## src/rtl/gate_delay_arbiter_pkg.sv

```systemverilog
// Shared types for the gate-delay arbiter: gate op codes, controller states
// and the operand bundle latched at grant time.
package gate_delay_arbiter_pkg;

  // 2-bit gate op code as presented on REQ_OP.
  typedef enum logic [1:0] {
    OP_AND  = 2'b00,
    OP_OR   = 2'b01,
    OP_XOR  = 2'b10,
    OP_XNOR = 2'b11
  } gate_op_e;

  // Controller states.
  typedef enum logic [1:0] {
    ST_IDLE   = 2'b00,
    ST_SETTLE = 2'b01,
    ST_RESP   = 2'b10
  } state_e;

  // Operand bundle captured from the winning requester.
  typedef struct packed {
    logic     a;
    logic     b;
    gate_op_e op;
  } operand_t;

endpackage : gate_delay_arbiter_pkg

```

## src/rtl/gate_delay_arbiter_gate_op_unit.sv

```systemverilog
// Combinational 2-input gate evaluation unit shared by all requesters.
//   a, b  : operands
//   op    : gate select (AND/OR/XOR/XNOR)
//   y_c   : combinational gate result
module gate_op_unit
  import gate_delay_arbiter_pkg::*;
(
  input  logic     a,
  input  logic     b,
  input  gate_op_e op,
  output logic     y_c
);

  always_comb begin
    y_c = 1'b0;
    case (op)
      OP_AND:  y_c = a & b;
      OP_OR:   y_c = a | b;
      OP_XOR:  y_c = a ^ b;
      OP_XNOR: y_c = ~(a ^ b);
      default: y_c = 1'b0;
    endcase
  end

endmodule : gate_op_unit

```

## src/rtl/gate_delay_arbiter.sv

```systemverilog
// Round-robin scheduler sharing one gate evaluation unit among N_REQ
// requesters. Latches the winner's operands, holds them SETTLE_CYC cycles,
// then samples the gate result and pulses DONE for the winner.
//   CLK, RST_N : clock, asynchronous active-low reset
//   REQ        : per-requester level request (sampled in IDLE only)
//   REQ_A/B    : per-requester operands, bit i belongs to requester i
//   REQ_OP     : per-requester op code, bits [2i+1:2i]
//   GNT        : one-hot 1-cycle pulse when a request is accepted
//   DONE       : one-hot 1-cycle pulse when X is valid for that requester
//   X          : registered gate result, held until the next DONE
//   BUSY       : high while settling or responding
module gate_delay_arbiter
  import gate_delay_arbiter_pkg::*;
#(
  parameter int unsigned N_REQ      = 4,
  parameter int unsigned SETTLE_CYC = 3
) (
  input  logic               CLK,
  input  logic               RST_N,
  input  logic [N_REQ-1:0]   REQ,
  input  logic [N_REQ-1:0]   REQ_A,
  input  logic [N_REQ-1:0]   REQ_B,
  input  logic [2*N_REQ-1:0] REQ_OP,
  output logic [N_REQ-1:0]   GNT,
  output logic [N_REQ-1:0]   DONE,
  output logic               X,
  output logic               BUSY
);

  localparam int unsigned PTR_W = $clog2(N_REQ);
  localparam int unsigned CNT_W = (SETTLE_CYC > 1) ? $clog2(SETTLE_CYC) : 1;

  state_e             state;
  logic [PTR_W-1:0]   rr_ptr;
  logic [CNT_W-1:0]   cnt;
  operand_t           opnd;

  logic [PTR_W-1:0]   win_c;
  logic               found_c;
  logic               y_c;
  int unsigned        idx;

  // Round-robin search: first set REQ bit starting just after rr_ptr.
  always_comb begin
    found_c = 1'b0;
    win_c   = '0;
    idx     = 0;
    for (int unsigned k = 1; k <= N_REQ; k++) begin
      idx = (32'(rr_ptr) + k) % N_REQ;
      if (!found_c && REQ[PTR_W'(idx)]) begin
        found_c = 1'b1;
        win_c   = PTR_W'(idx);
      end
    end
  end

  // Shared gate unit driven only by the operands latched at grant.
  gate_op_unit u_gate (
    .a   (opnd.a),
    .b   (opnd.b),
    .op  (opnd.op),
    .y_c (y_c)
  );

  // Controller FSM with registered outputs; reset aborts any operation.
  always_ff @(posedge CLK or negedge RST_N) begin
    if (!RST_N) begin
      state  <= ST_IDLE;
      rr_ptr <= PTR_W'(N_REQ - 1);
      cnt    <= '0;
      opnd   <= '0;
      GNT    <= '0;
      DONE   <= '0;
      X      <= 1'b0;
      BUSY   <= 1'b0;
    end else begin
      GNT  <= '0;
      DONE <= '0;
      case (state)
        ST_IDLE: begin
          if (found_c) begin
            opnd.a  <= REQ_A[win_c];
            opnd.b  <= REQ_B[win_c];
            opnd.op <= gate_op_e'(REQ_OP[{win_c, 1'b0} +: 2]);
            rr_ptr  <= win_c;
            cnt     <= CNT_W'(SETTLE_CYC - 1);
            GNT     <= N_REQ'(1) << win_c;
            BUSY    <= 1'b1;
            state   <= ST_SETTLE;
          end
        end
        ST_SETTLE: begin
          if (cnt == '0) begin
            X     <= y_c;
            DONE  <= N_REQ'(1) << rr_ptr;
            state <= ST_RESP;
          end else begin
            cnt <= cnt - CNT_W'(1);
          end
        end
        ST_RESP: begin
          BUSY  <= 1'b0;
          state <= ST_IDLE;
        end
        default: begin
          BUSY  <= 1'b0;
          state <= ST_IDLE;
        end
      endcase
    end
  end

endmodule : gate_delay_arbiter
```

## config.mk

```make
export PLATFORM = ihp-sg13g2
export DESIGN_NAME = gate_delay_arbiter
export DESIGN_NICKNAME = d
export VERILOG_FILES = /design/src/rtl/gate_delay_arbiter_pkg.sv /design/src/rtl/gate_delay_arbiter_gate_op_unit.sv /design/src/rtl/gate_delay_arbiter.sv
export SDC_FILE = /design/constraint.sdc
export NUM_CORES = 1
export LEC_CHECK = 0
export ABC_AREA = 0
export BUFFER_PORTS_ARGS = -buffer_cell sg13g2_buf_1
export CAP_MARGIN = 5
export CORE_AREA = 18 18 81 84
export CTS_CLUSTER_DIAMETER = 120
export DETAILED_ROUTE_END_ITERATION = 16
export DIE_AREA = 0 0 99 102
export GPL_TIMING_DRIVEN = 0
export PLACE_DENSITY = 0.72
export REMOVE_ABC_BUFFERS = 1
export SLEW_MARGIN = 10
export SYNTH_ARGS = -nofsm -noshare
export SYNTH_HDL_FRONTEND = slang
export SYNTH_SLANG_ARGS = --single-unit
```

## constraint.sdc

```tcl
create_clock -name CLK -period 2.8 [get_ports CLK]
set_input_delay 0.42 -clock CLK [delete_from_list [all_inputs] [get_ports CLK]]
set_output_delay 0.42 -clock CLK [all_outputs]
set_load 0.02 [all_outputs]
```

==> results by stage, run 1 <==
Run status:
- The run finished with clean final reports.

Detailed routing:
- After detailed routing, the average wire length per cell comes to 24.3 um.
- The final routed wirelength across all metal layers is 2.96 mm.
- After the first detailed-routing iteration, the DRC count stood at 53.
- Dividing the detail-routed via count by the number of cells gives 6.00.
- The residual antenna-violating net count after detailed routing is 0.
- For this run, design rule violations remaining after detail routing come to 0.
- The via count is 732.
- The number of search-and-repair iterations in the first detailed-routing pass is 4.

CTS:
- The total number of H-tree levels is 2.
- After clock tree synthesis, the setup repair step added 0 buffers.
- The clock slew seen by the registers of the worst setup and hold paths is 0.06 ns.
- The CTS tree is done.
- The number of hold buffers added after CTS is 0.
- The clock root buffer master is sg13g2_buf_2.
- The clock reaches the later pin of the worst-skew pair after 0.19 ns.
- For this design, the sink count on the clock tree is 20.
- The count of instances resized after the clock tree is built is 0.
- In this run, CTS created clock tree buffers numbering 5.
- The largest buffer count on any clock path is 2.

Timing:
- Setup repair after global routing left no endpoint under its margin.
- Subtracting the final worst setup slack from the clock period gives 1.71 ns.
- The final worst clock skew is 0.00452 ns.
- The final setup violation count is 0.
- The final critical path takes up 60.9% of the cycle.
- The relative max-transition margin is 67.5%.
- In the final timing run, aggregate negative setup slack is 0 ns.
- The final hold violation count is 0.
- The maximum operating frequency is 586 MHz.
- Final hold analysis gives a worst-case slack of 0.298 ns.
- The max-fanout violation count is 0.
- The final max-slew violation count is 0.
- The slew at the pin closest to its max-slew limit is 0.815 ns.

Placement:
- The wire-length estimate of the detail-placed layout is 2.39 mm.
- Buffers placed on the I/O ports in this run total 31.
- The post-placement cell count is 117.
- At the end of routability-driven placement, the weighted congestion stood at 0.495.

Synth:
- The synthesized cell area is 0.00173 mm2.
- After synthesis the netlist holds a flip-flop and latch count of 20.
- In the synthesized netlist, the number of instances is 85.
- The most used flip-flop cell after synthesis is sg13g2_dfrbpq_1.
- Sequential elements use 56.5% of the synthesized area.
- The number of warnings printed during yosys synthesis is 1.
- Summed over all instances, the cell type with the most area after synthesis is sg13g2_dfrbpq_1.
- The synthesized area per cell is 20.4 um2.
- In the post-synthesis netlist, the biggest area contributors are sg13g2_dfrbpq_1 (56%), sg13g2_mux4_1 (8.8%), sg13g2_mux2_1 (5.2%), sg13g2_nor2_1 (4.6%), sg13g2_o21ai_1 (4.2%).
- The count of cell types in the netlist is 22.
- The share of synthesized area in the top cell type comes to 56.5%.

Finish:
- The proportion of layout cells with a drive suffix above 1 is 4.92%.
- Counting the fill cells in the layout gives 236.
- Once layout is complete, the cells apart from fillers number 122.
- In the final layout, flip-flops and latches occupy 980 um2.
- The repair_antennas step left the layout with diodes totalling 0.
- At the end of the flow, the number of nets in the layout was 146.
- The layout overhead on the synthesized area is 15.2%.
- Summing all multi-input logic gate instances after layout gives 688 um2.
- The most common cell after layout, fill and taps aside is sg13g2_buf_1.
- Leaving out fill and tap cells, the most frequent cells in the layout are sg13g2_buf_1 (34), sg13g2_dfrbpq_1 (20), sg13g2_nor2_1 (11).

Pwr:
- In this run the power density over the cells is 501 mW/mm2.
- The internal power component is 0.000735 W.
- The switching power is 0.000265 W.
- The power share of the combinational group is 30.8%.
- Sequential cells account for 60.2% of the total power.
- IR analysis of the VDD net gives a maximum drop of 2500 uV.
- In this run switching power makes up 26.5% of total power.
- Of the total power, the clock network draws 9.0%.
- The static leakage power is 134 nW.

Setup path:
- The critical path's top delay family is compound AO/OA/AOI/OAI gates.
- Traced cell by cell, the critical path runs through buf_1 -> nor2_1 -> nor2_1 -> a221oi_1 -> mux4_1 -> mux2_1.
- The arrival time at the worst endpoint is 1.78 ns.
- The largest single stage delay on the critical path is 0.66 ns.
- STA classifies the critical path startpoint as an input port.
- The number of buffers and inverters on the critical path is 1.
- The required time of the critical path is 2.88 ns.
- Of all nets on the critical path, the largest fanout is 8.
- The critical path is of the input port to register type.
- The nature of the critical path endpoint is a register.
- The most numerous cell on the critical path is sg13g2_nor2_1.
- The highest-delay cell along the critical path is sg13g2_a221oi_1.

Global route:
- The leftover overflow at the end of global routing is 0.
- The via count of the first global-routing pass is 749.
- Global routing used 4.50% of the available tracks.
- The largest net degree at the start of global routing is 9.
- The first-pass GRT wire length is 4.85 mm.
- The initial antenna violation count is 0.

Die:
- For this configuration, the core starts out at a cell density of 43.3%.
- The tapcell count is 0.
- The number of top-level design ports is 32.
- The floorplan step defined a core boundary enclosing 0.00401 mm2.
- The die covers 0.0101 mm2.
- After floorplanning, the core was divided into 17 placement rows.
- The floorplan die width is 99 um.
- The die boundary height is 102 um.

Worst hold path:
- The path class of the tightest hold or removal check is register to register.

Flow run:
- The count of maximum capacitance violations is 0.
==> routing by layer <==
metal   global-route usage, %  wire (um)  share of wire [%]  vias to the layer above
Metal5                      0          0                  0                        -
Metal4                      0         37                1.3                        0
Metal2                   13.1       1840                 62                      321
Metal3                   5.69       1080                 36                       14
Metal1                      -          -                  -                      397
==> final cells by class <==
| type | count | area share [%] |
|---|---|---|
| Timing Repair Buffer | 34 | 12.4 |
| Multi-Input combinational cell | 56 | 34.4 |
| Clock buffer | 5 | 2.27 |
| Inverter | 7 | 1.91 |
| Sequential cell | 20 | 49.0 |
==> flip-flops by register name (all words and copies together), names as in the netlist <==
register,flops
DONE,4
GNT,4
opnd,4
cnt,2
rr_ptr,2
state,2
BUSY,1
X,1
==> power by group through the flow <==
stage / registers, W / logic, W / clock network (W)
6_report: 0.000602 / 0.000308 / 0.0000902
5_1_grt: 0.000612 / 0.000345 / 0.000106
4_1_cts: 0.000601 / 0.000309 / 0.0000935
3_5_place_dp: 0.000608 / 0.000308 / 0
3_3_place_gp: 0.000602 / 0.000298 / 0
2_1_floorplan: 0.000615 / 0.000216 / 0
==> cells by family (layout without fill, tap and decap cells) <==
| family | count (synthesis) | count (layout) | synth area share, % |
|---|---|---|---|
| flops | 20 | 20 | 56.5 |
| simple gates | 31 | 31 | 15.6 |
| compound gates | 15 | 15 | 9.20 |
| mux | 9 | 9 | 14.0 |
| xor+xnor | 1 | 1 | 0.837 |
| buf+inv | 9 | 46 | 3.87 |
==> Yosys cell counts (all sizes together), types with 3 or more instances <==
cell,count
nand2,5
a21o,3
dfrbpq,20
nor3,4
mux2,5
inv,7
mux4,4
o21ai,8
nor2,11
==> stage by stage <==
stage | setup WS, ns | util, % | total power, W | instance area, um2
floorplan | 1.24 | - | 0.000831 | 1710
global placement | 0.970 | 48.1 | 0.000900 | 1930
detailed placement | 0.936 | 48.7 | 0.000915 | 1950
CTS | 1.12 | 49.8 | 0.00100 | 2000
global route | 1.00 | 49.8 | 0.00106 | 2000
finish | 1.09 | 49.8 | 0.00100 | 2000
==> worst min-delay path, stage by stage (launching register included) <==
cell	delay (ns)
sg13g2_dfrbpq_1	0.18
sg13g2_inv_1	0.03
sg13g2_o21ai_1	0.05
==> worst paths after layout <==
| path | startpoint | slack (ns) | endpoint | depth (start not counted) |
|---|---|---|---|---|
| worst max-delay path | REQ[1] | 1.09 | opnd[2]$_DFFE_PN0P_ | 6 |
| worst min-delay path | BUSY$_DFFE_PN0P_ | 0.30 | BUSY$_DFFE_PN0P_ | 2 |
| worst max register to register | rr_ptr[0]$_DFFE_PN1P_ | 1.17 | opnd[2]$_DFFE_PN0P_ | 4 |
| worst min register to register | BUSY$_DFFE_PN0P_ | 0.30 | BUSY$_DFFE_PN0P_ | 2 |
| max in group asynchronous | RST_N | 2.10 | state[1]$_DFFE_PN0P_ | 2 |
| min in group asynchronous | RST_N | 0.58 | DONE[2]$_DFF_PN0_ | 2 |
Power figures use the tool's default switching activity.
==> run 2, diff against run 1 <==
clock period = 1.61 ns   (was 2.8 ns; I/O delays follow)
==> results by stage, run 2 (same netlist as run 1, synthesis figures left out) <==
Run status:
- The run finished with clean final reports.

Finish:
- Cells fill 50.5% of the core in the end.
- The number of antenna diodes in the final layout is 0.
- Leaving out fill and tap cells, the most frequent cells in the layout are sg13g2_buf_1 (35), sg13g2_dfrbpq_1 (20), sg13g2_nor2_1 (11).
- The area of all placed cells without fillers is 0.00202 mm2.
- In the final layout, the registers with the most flip-flops are DONE: 4 flops, GNT: 4 flops, opnd: 4 flops.
- Compared with the post-synthesis result, the final layout area differs by 16.6%.
- The finished layout holds 125 standard cells, fillers aside.
- The proportion of layout cells with a drive suffix above 1 is 6.40%.
- The final net count is 149.
- The library cell used most frequently in the layout, excluding fill and tap cells, is sg13g2_buf_1.

Global route:
- The via count of the first global-routing pass came to 760.
- The first global-routing pass estimated 4.96 mm of wire.
- Global routing consumed, over all layers together, 4.62% of the routing resources.
- The initial antenna violation count is 0.
- The total overflow left after global routing is 0.
- Entering global routing, the biggest net connects 9 pins.

Timing:
- The final max-slew violation count is 0.
- The final worst clock skew is 0.00381 ns.
- The slew at the pin closest to its max-slew limit is 0.412 ns.
- The max-fanout violation count came to 0.
- Setup repair after global routing left no endpoint under its margin.
- The final critical path takes up 81.4% of the cycle.
- The routed design could run at a clock period as short as 1.31 ns.
- The final hold violation count was 0.
- In this run the tightest slew margin relative to its limit is 83.6%.
- Setup violations remaining at the end of the flow were counted as 0.
- The worst hold margin is 0.298 ns.
- The maximum operating frequency is 763 MHz.

CTS:
- The largest buffer count on any clock path is 2.
- The TritonCTS buffer count is 5.
- For the worst-skew pair, the clock arrives at the later sink with an insertion delay of 0.19 ns.
- Post-CTS repair changed the size of 0 cells.
- The number of sinks on the clock net is 20.
- Clock-pin slew was measured on the worst setup and hold paths at 0.05 ns.
- The H-tree was split into 2 levels.
- The clock root buffer master is sg13g2_buf_2.
- TritonCTS built the clock tree.

Placement:
- After detailed placement, the design holds a cell count of 117.
- Input and output buffers added on the ports amount to 31.
- The HPWL after detailed placement is 2.39 mm.
- The congestion estimate from routability-driven global placement came to 0.495.
- After detailed placement, the total cell area comes to 0.00195 mm2.

Die:
- For this configuration, the core starts out at a cell density of 43.3%.
- The placeable core region is 0.00401 mm2.
- From left edge to right edge, the die measures 99 um.
- The tapcell count is 0.
- The number of top-level design ports is 32.
- The area of the die is 0.0101 mm2.
- The die boundary height is 102 um.
- The number of cell rows is 17.

Flow run:
- The count of maximum capacitance violations is 0.

Setup path:
- The critical path in this run is classified as register to register.
- Data on the critical path is required at its endpoint by 1.68 ns.
- The highest-delay cell along the critical path is sg13g2_nand3_1.
- The critical path goes through and2_1 -> o21ai_1 -> nand3_1 -> mux4_1 -> mux2_1.
- Of all nets on the critical path, the largest fanout is 8.
- The nature of the critical path endpoint is a register.
- The worst setup path is launched from a register.
- The arrival time at the worst endpoint is 1.38 ns.
- On the worst path, the slowest cell contributes a delay of 0.36 ns.

Pwr:
- In this run the power density over the cells is 865 mW/mm2.
- Cell internal power was estimated by the tool at 0.00129 W.
- In this run the power spent charging and discharging nets is 0.000464 W.
- VDD sags by at most 4280 uV.
- In this run, the combinational gates consume 31.4% of the power.
- The sequential group share of total power is 59.7%.
- The static leakage power is 132 nW.
- The part of the total power dissipated in the clock network is 8.9%.
- The power consumption is 0.00175 W.
- The net switching fraction of the power is 26.5%.

Worst hold path:
- The min-delay analysis places its worst path in the category register to register.

Detailed routing:
- After detailed routing, the average wire length per cell comes to 24.3 um.
- The via count is 732.
- In the routed design, unresolved DRC markers number 0.
- The first TritonRoute pass finished after 4 iterations.
- The number of DRC violations after detailed-routing iteration 0 is 47.
- The residual antenna-violating net count after detailed routing is 0.
- The post-detailed-route via-to-cell ratio is 5.86.
- For this block, the routed nets add up to 3.04 mm of wire.
run 2: cell types whose count changed in the layout (fill, tap and decap cells not counted):
cell	before	now
sg13g2_buf_2	5	7
sg13g2_buf_1	34	35
run 2: power groups by stage:
stage,Clock (W),Sequential (W),Combinational (W)
2_1_floorplan,0,0.00107,0.000375
6_report,0.000156,0.00105,0.000549
3_5_place_dp,0,0.00106,0.000535
5_1_grt,0.000184,0.00106,0.000617
3_3_place_gp,0,0.00105,0.000518
4_1_cts,0.000163,0.00105,0.000551
run 2: final cells by class:
| type | instances | area, um2 |
|---|---|---|
| Clock buffer | 5 | 45.4 |
| Fill cell | 236 | 1990 |
| Inverter | 7 | 38.1 |
| Multi-Input combinational cell | 56 | 688 |
| Sequential cell | 20 | 980 |
| Timing Repair Buffer | 37 | 272 |
run 2: through the flow:
step	setup slack [ns]	setup TNS [ns]
after floorplan	0.229	0
after global placement	-0.0415	-0.0764
after detailed placement	-0.0751	-0.142
after CTS	0.291	0
after global routing	0.181	0
final	0.299	0
run 2: path summary, 6_finish.rpt:
kind,startpoint,endpoint,slack (ns),cells after the start
min in group asynchronous,RST_N,DONE[2]$_DFF_PN0_,0.41,2
worst min register to register,BUSY$_DFFE_PN0P_,BUSY$_DFFE_PN0P_,0.30,2
worst max-delay path,rr_ptr[0]$_DFFE_PN1P_,opnd[0]$_DFFE_PN0P_,0.30,5
worst min-delay path,BUSY$_DFFE_PN0P_,BUSY$_DFFE_PN0P_,0.30,2
worst max register to register,rr_ptr[0]$_DFFE_PN1P_,opnd[0]$_DFFE_PN0P_,0.30,5
max in group asynchronous,RST_N,state[1]$_DFFE_PN0P_,1.09,2
run 2: critical path, delay by kind of cell, from the launching register on:
family             cells  cell delay [ns]
muxes                  2             0.39
DFF                    1             0.24
and+or+nand+nor        2             0.47
AOI/OAI and AO/OA      1             0.10
run 2: timing repair:
action	4_1_cts	5_1_grt
hold buffers	0	0
endpoints found under the setup margin	1	0
setup buffers	3	0
run 2: per-layer routing:
layer | up-vias | global-route usage [%] | wire, um
Metal1 | 403 | - | -
Metal3 | 14 | 5.80 | 1090
Metal2 | 315 | 13.5 | 1910
Metal5 | - | 0 | 0
Metal4 | 0 | 0 | 41
==> run 3, diff against run 2 <==
ABC_AREA = 1   (was 0)
CORE_AREA = unset   (was 18 18 81 84)
CORE_UTILIZATION = 49   (was unset)
DIE_AREA = unset   (was 0 0 99 102)
PLACE_DENSITY = 0.78   (was 0.72)
clock period = 1.1 ns   (was 1.61 ns; I/O delays follow)
==> results by stage, run 3 <==
Die:
- The placeable core region is 0.00429 mm2.
- Pin placement for this block handled 32 I/O pins.
- The die covers 0.0104 mm2.
- The die boundary height is 102 um.
- The number of cell rows is 17.
- The floorplan step set the die width to 102 um.
- The initial core utilization is 51.5%.
- Across the placement rows, the number of tap cells is 0.

CTS:
- The tree is rooted in a sg13g2_buf_2.
- In this run the deepest clock path goes through 2 buffers.
- Clock-pin slew was measured on the worst setup and hold paths at 0.06 ns.
- The number of hold buffers added after CTS is 0.
- The H-tree generated during clock tree synthesis spans 2 levels.
- TritonCTS built the clock tree.
- Counting the buffers created by CTS gives 5.
- The later pin in the worst-skew pair is clocked with a latency of 0.19 ns.
- The number of sinks on the clock net is 20.

Finish:
- In the final layout, the registers with the most flip-flops are DONE: 4 flops, GNT: 4 flops, opnd: 4 flops.
- The library cell used most frequently in the layout, excluding fill and tap cells, is sg13g2_buf_1.
- The antenna diode instance count is 0.
- In the layout the commonest cells are sg13g2_buf_1 (51), sg13g2_nand2_2 (30), sg13g2_dfrbpq_1 (19).
- The layout overhead on the synthesized area is 32.5%.
- The proportion of layout cells with a drive suffix above 1 is 32.9%.
- Cells fill 68.3% of the core in the end.
- The final net count is 246.
- The post-layout instance count excluding filler cells is 222.

Detailed routing:
- The number of design rule violations left after detail routing is 0.
- Before antenna repair, the detailed router went through 4 iterations.
- The final routed wirelength across all metal layers is 4.78 mm.
- Wire segments on Metal4 add up to 352 um in the final route.
- Detailed routing placed a total of 1.87 mm of wire on Metal3.
- The via count is 1,248.
- Using the TritonRoute via totals, the vias-per-cell ratio works out to 5.62.
- The residual antenna-violating net count after detailed routing is 0.
- In the final routing, the length of wire on Metal2 measures 2.55 mm.
- The number of DRC violations after detailed-routing iteration 0 is 71.
- The average wire per standard cell is 21.5 um.

Setup path:
- The launching element type of the critical path is a register.
- The critical path goes through buf_1 -> buf_8 -> nand2_2 -> nand2_2 -> buf_1 -> nand2_2 -> nand3_1 -> nor2_2 -> inv_2 -> nand2_2 -> buf_8 -> nor2_2 -> nand2_1 -> nand3_1 -> nor2b_1 -> nor2b_2.
- Of all nets on the critical path, the largest fanout is 8.
- On the critical path, the stage with the largest delay is an instance of sg13g2_dfrbpq_2.
- The startpoint-to-endpoint class of the critical path is register to register.
- The required time of the critical path is 1.19 ns.
- By instance count, the cell type seen most on the critical path is sg13g2_nand2_2.
- The nature of the critical path endpoint is a register.
- The largest stage delay on the critical path is 0.21 ns.
- STA puts the critical path data arrival time at 1.50 ns.

Timing:
- Setup violations remaining at the end of the flow were counted as 14.
- The final max-slew violation count is 0.
- The maximum operating frequency is 705 MHz.
- The shortest clock period the worst path allows after layout is 1.42 ns.
- The relative max-transition margin is 91.6%.
- The final hold violation count is 0.
- The aggregate negative setup slack is -2.89 ns.
- Once routing completed, OpenROAD measured the worst setup slack at -0.318 ns.
- Final hold analysis gives a worst-case slack of 0.167 ns.
- Setup repair after global routing could not meet its margin everywhere.
- The final worst clock skew is 0.00755 ns.
- The max-fanout violation count is 0.
- For the pin with the worst max-slew slack, the measured transition is 0.211 ns.
- The final cycle utilization of the critical path is 129%.

Synth:
- The leading area contributor after synthesis is sg13g2_dfrbpq_1.
- Yosys attributes the largest share of cell area to sg13g2_dfrbpq_1 (44%), sg13g2_nand2_1 (9.2%), sg13g2_nand2_2 (6.4%), sg13g2_nor2_1 (6.2%), sg13g2_nand3_1 (5.8%).
- The synthesized area per cell is 14.2 um2.
- The number of warnings printed during yosys synthesis is 1.
- The gate count of the mapped netlist is 156.
- The most used flip-flop cell after synthesis is sg13g2_dfrbpq_1.
- The synthesized cell area is 0.00221 mm2.
- The netlist uses 23 different library cells.
- The sequential cell area fraction in the yosys report is 44.4%.
- In this run, synthesis produced a sequential element count of 20.
- sg13g2_nand2_1 is the most common cell in the netlist.
- The share of the synthesized area in the top cell type is 44.4%.
- By count the netlist is led by sg13g2_nand2_1 (28), sg13g2_dfrbpq_1 (20), sg13g2_nor2_1 (19).

Placement:
- The number of I/O port buffers is 31.
- The detailed placer's ending HPWL is 3.29 mm.
- The final estimated routing congestion in global placement is 0.577.
- The post-placement cell count is 191.

Global route:
- The initial antenna violation count is 0.
- The via count of the first global-routing pass is 1,239.
- The total routing usage reported by global routing is 6.64%.
- Entering global routing, the biggest net connects 9 pins.
- The leftover overflow at the end of global routing is 0.
- The first global-routing pass estimated 7.67 mm of wire.

Run status:
- The checks that failed: setup timing.
- The flow ran to the end, but the final reports show violations.

Flow run:
- The count of maximum capacitance violations is 0.

Worst hold path:
- The worst min-delay path category is input port to asynchronous set/reset pin.
==> run 3: critical path: cells and delay by family, from the launching register on <==
kind	cells	cell delay, ns
flops	1	0.21
buf+inv	5	0.40
simple gates	11	0.70
==> run 3: area by class of cell <==
class                      count  area [um2]
clock buffer                   5        45.4
fill                         210        1360
timing repair buffer          64         631
sequential                    20         982
multi-input combinational    118        1160
inverter                      15         107
==> run 3: worst paths after layout <==
check / depth (start not counted) / startpoint / slack, ns / endpoint
setup / recovery: 16 / rr_ptr[0]$_DFFE_PN1P_ / -0.32 / opnd[0]$_DFFE_PN0P_
hold / removal: 1 / RST_N / 0.17 / opnd[3]$_DFFE_PN0P_
setup reg to reg: 16 / rr_ptr[0]$_DFFE_PN1P_ / -0.32 / opnd[0]$_DFFE_PN0P_
hold reg to reg: 1 / cnt[0]$_DFFE_PN0P_ / 0.30 / state[1]$_DFFE_PN0P_
max in group asynchronous: 4 / RST_N / 0.22 / DONE[3]$_DFF_PN0_
min in group CLK: 4 / REQ_B[1] / 0.25 / opnd[2]$_DFFE_PN0P_
==> run 3: routing by layer <==
metal   track usage, %  vias up  share of wire (%)
Metal5               0        -                  0
Metal2            19.0      542                 53
Metal1               -      654                  -
Metal3            8.91       52                 39
Metal4           0.141        0                7.4
==> run 3: kinds of logic after synthesis <==
group                  synth area share (%)
XOR/XNOR                               1.31
AND/OR/NAND/NOR                        41.9
buffers and inverters                  7.97
flip-flops                             44.4
AO/OA/AOI/OAI                          4.43
==> run 3: stage by stage <==
step | cell area, um2 | worst slack [ns]
after floorplan | 2130 | -0.204
after global placement | 2360 | -0.402
after detailed placement | 2410 | -0.679
after CTS | 2840 | -0.298
after global routing | 2930 | -0.464
final | 2930 | -0.318
==> run 3: timing repair <==
action / in CTS / in global routing
pin swaps: 20 / 12
setup buffers: 23 / 6
endpoints found under the setup margin: 14 / 19
gates resized for setup: 42 / 16
Power of run 3 is left out: the tool's default activity adds up to more than one toggle a clock period on the data nets, which glitch-free logic cannot reach.
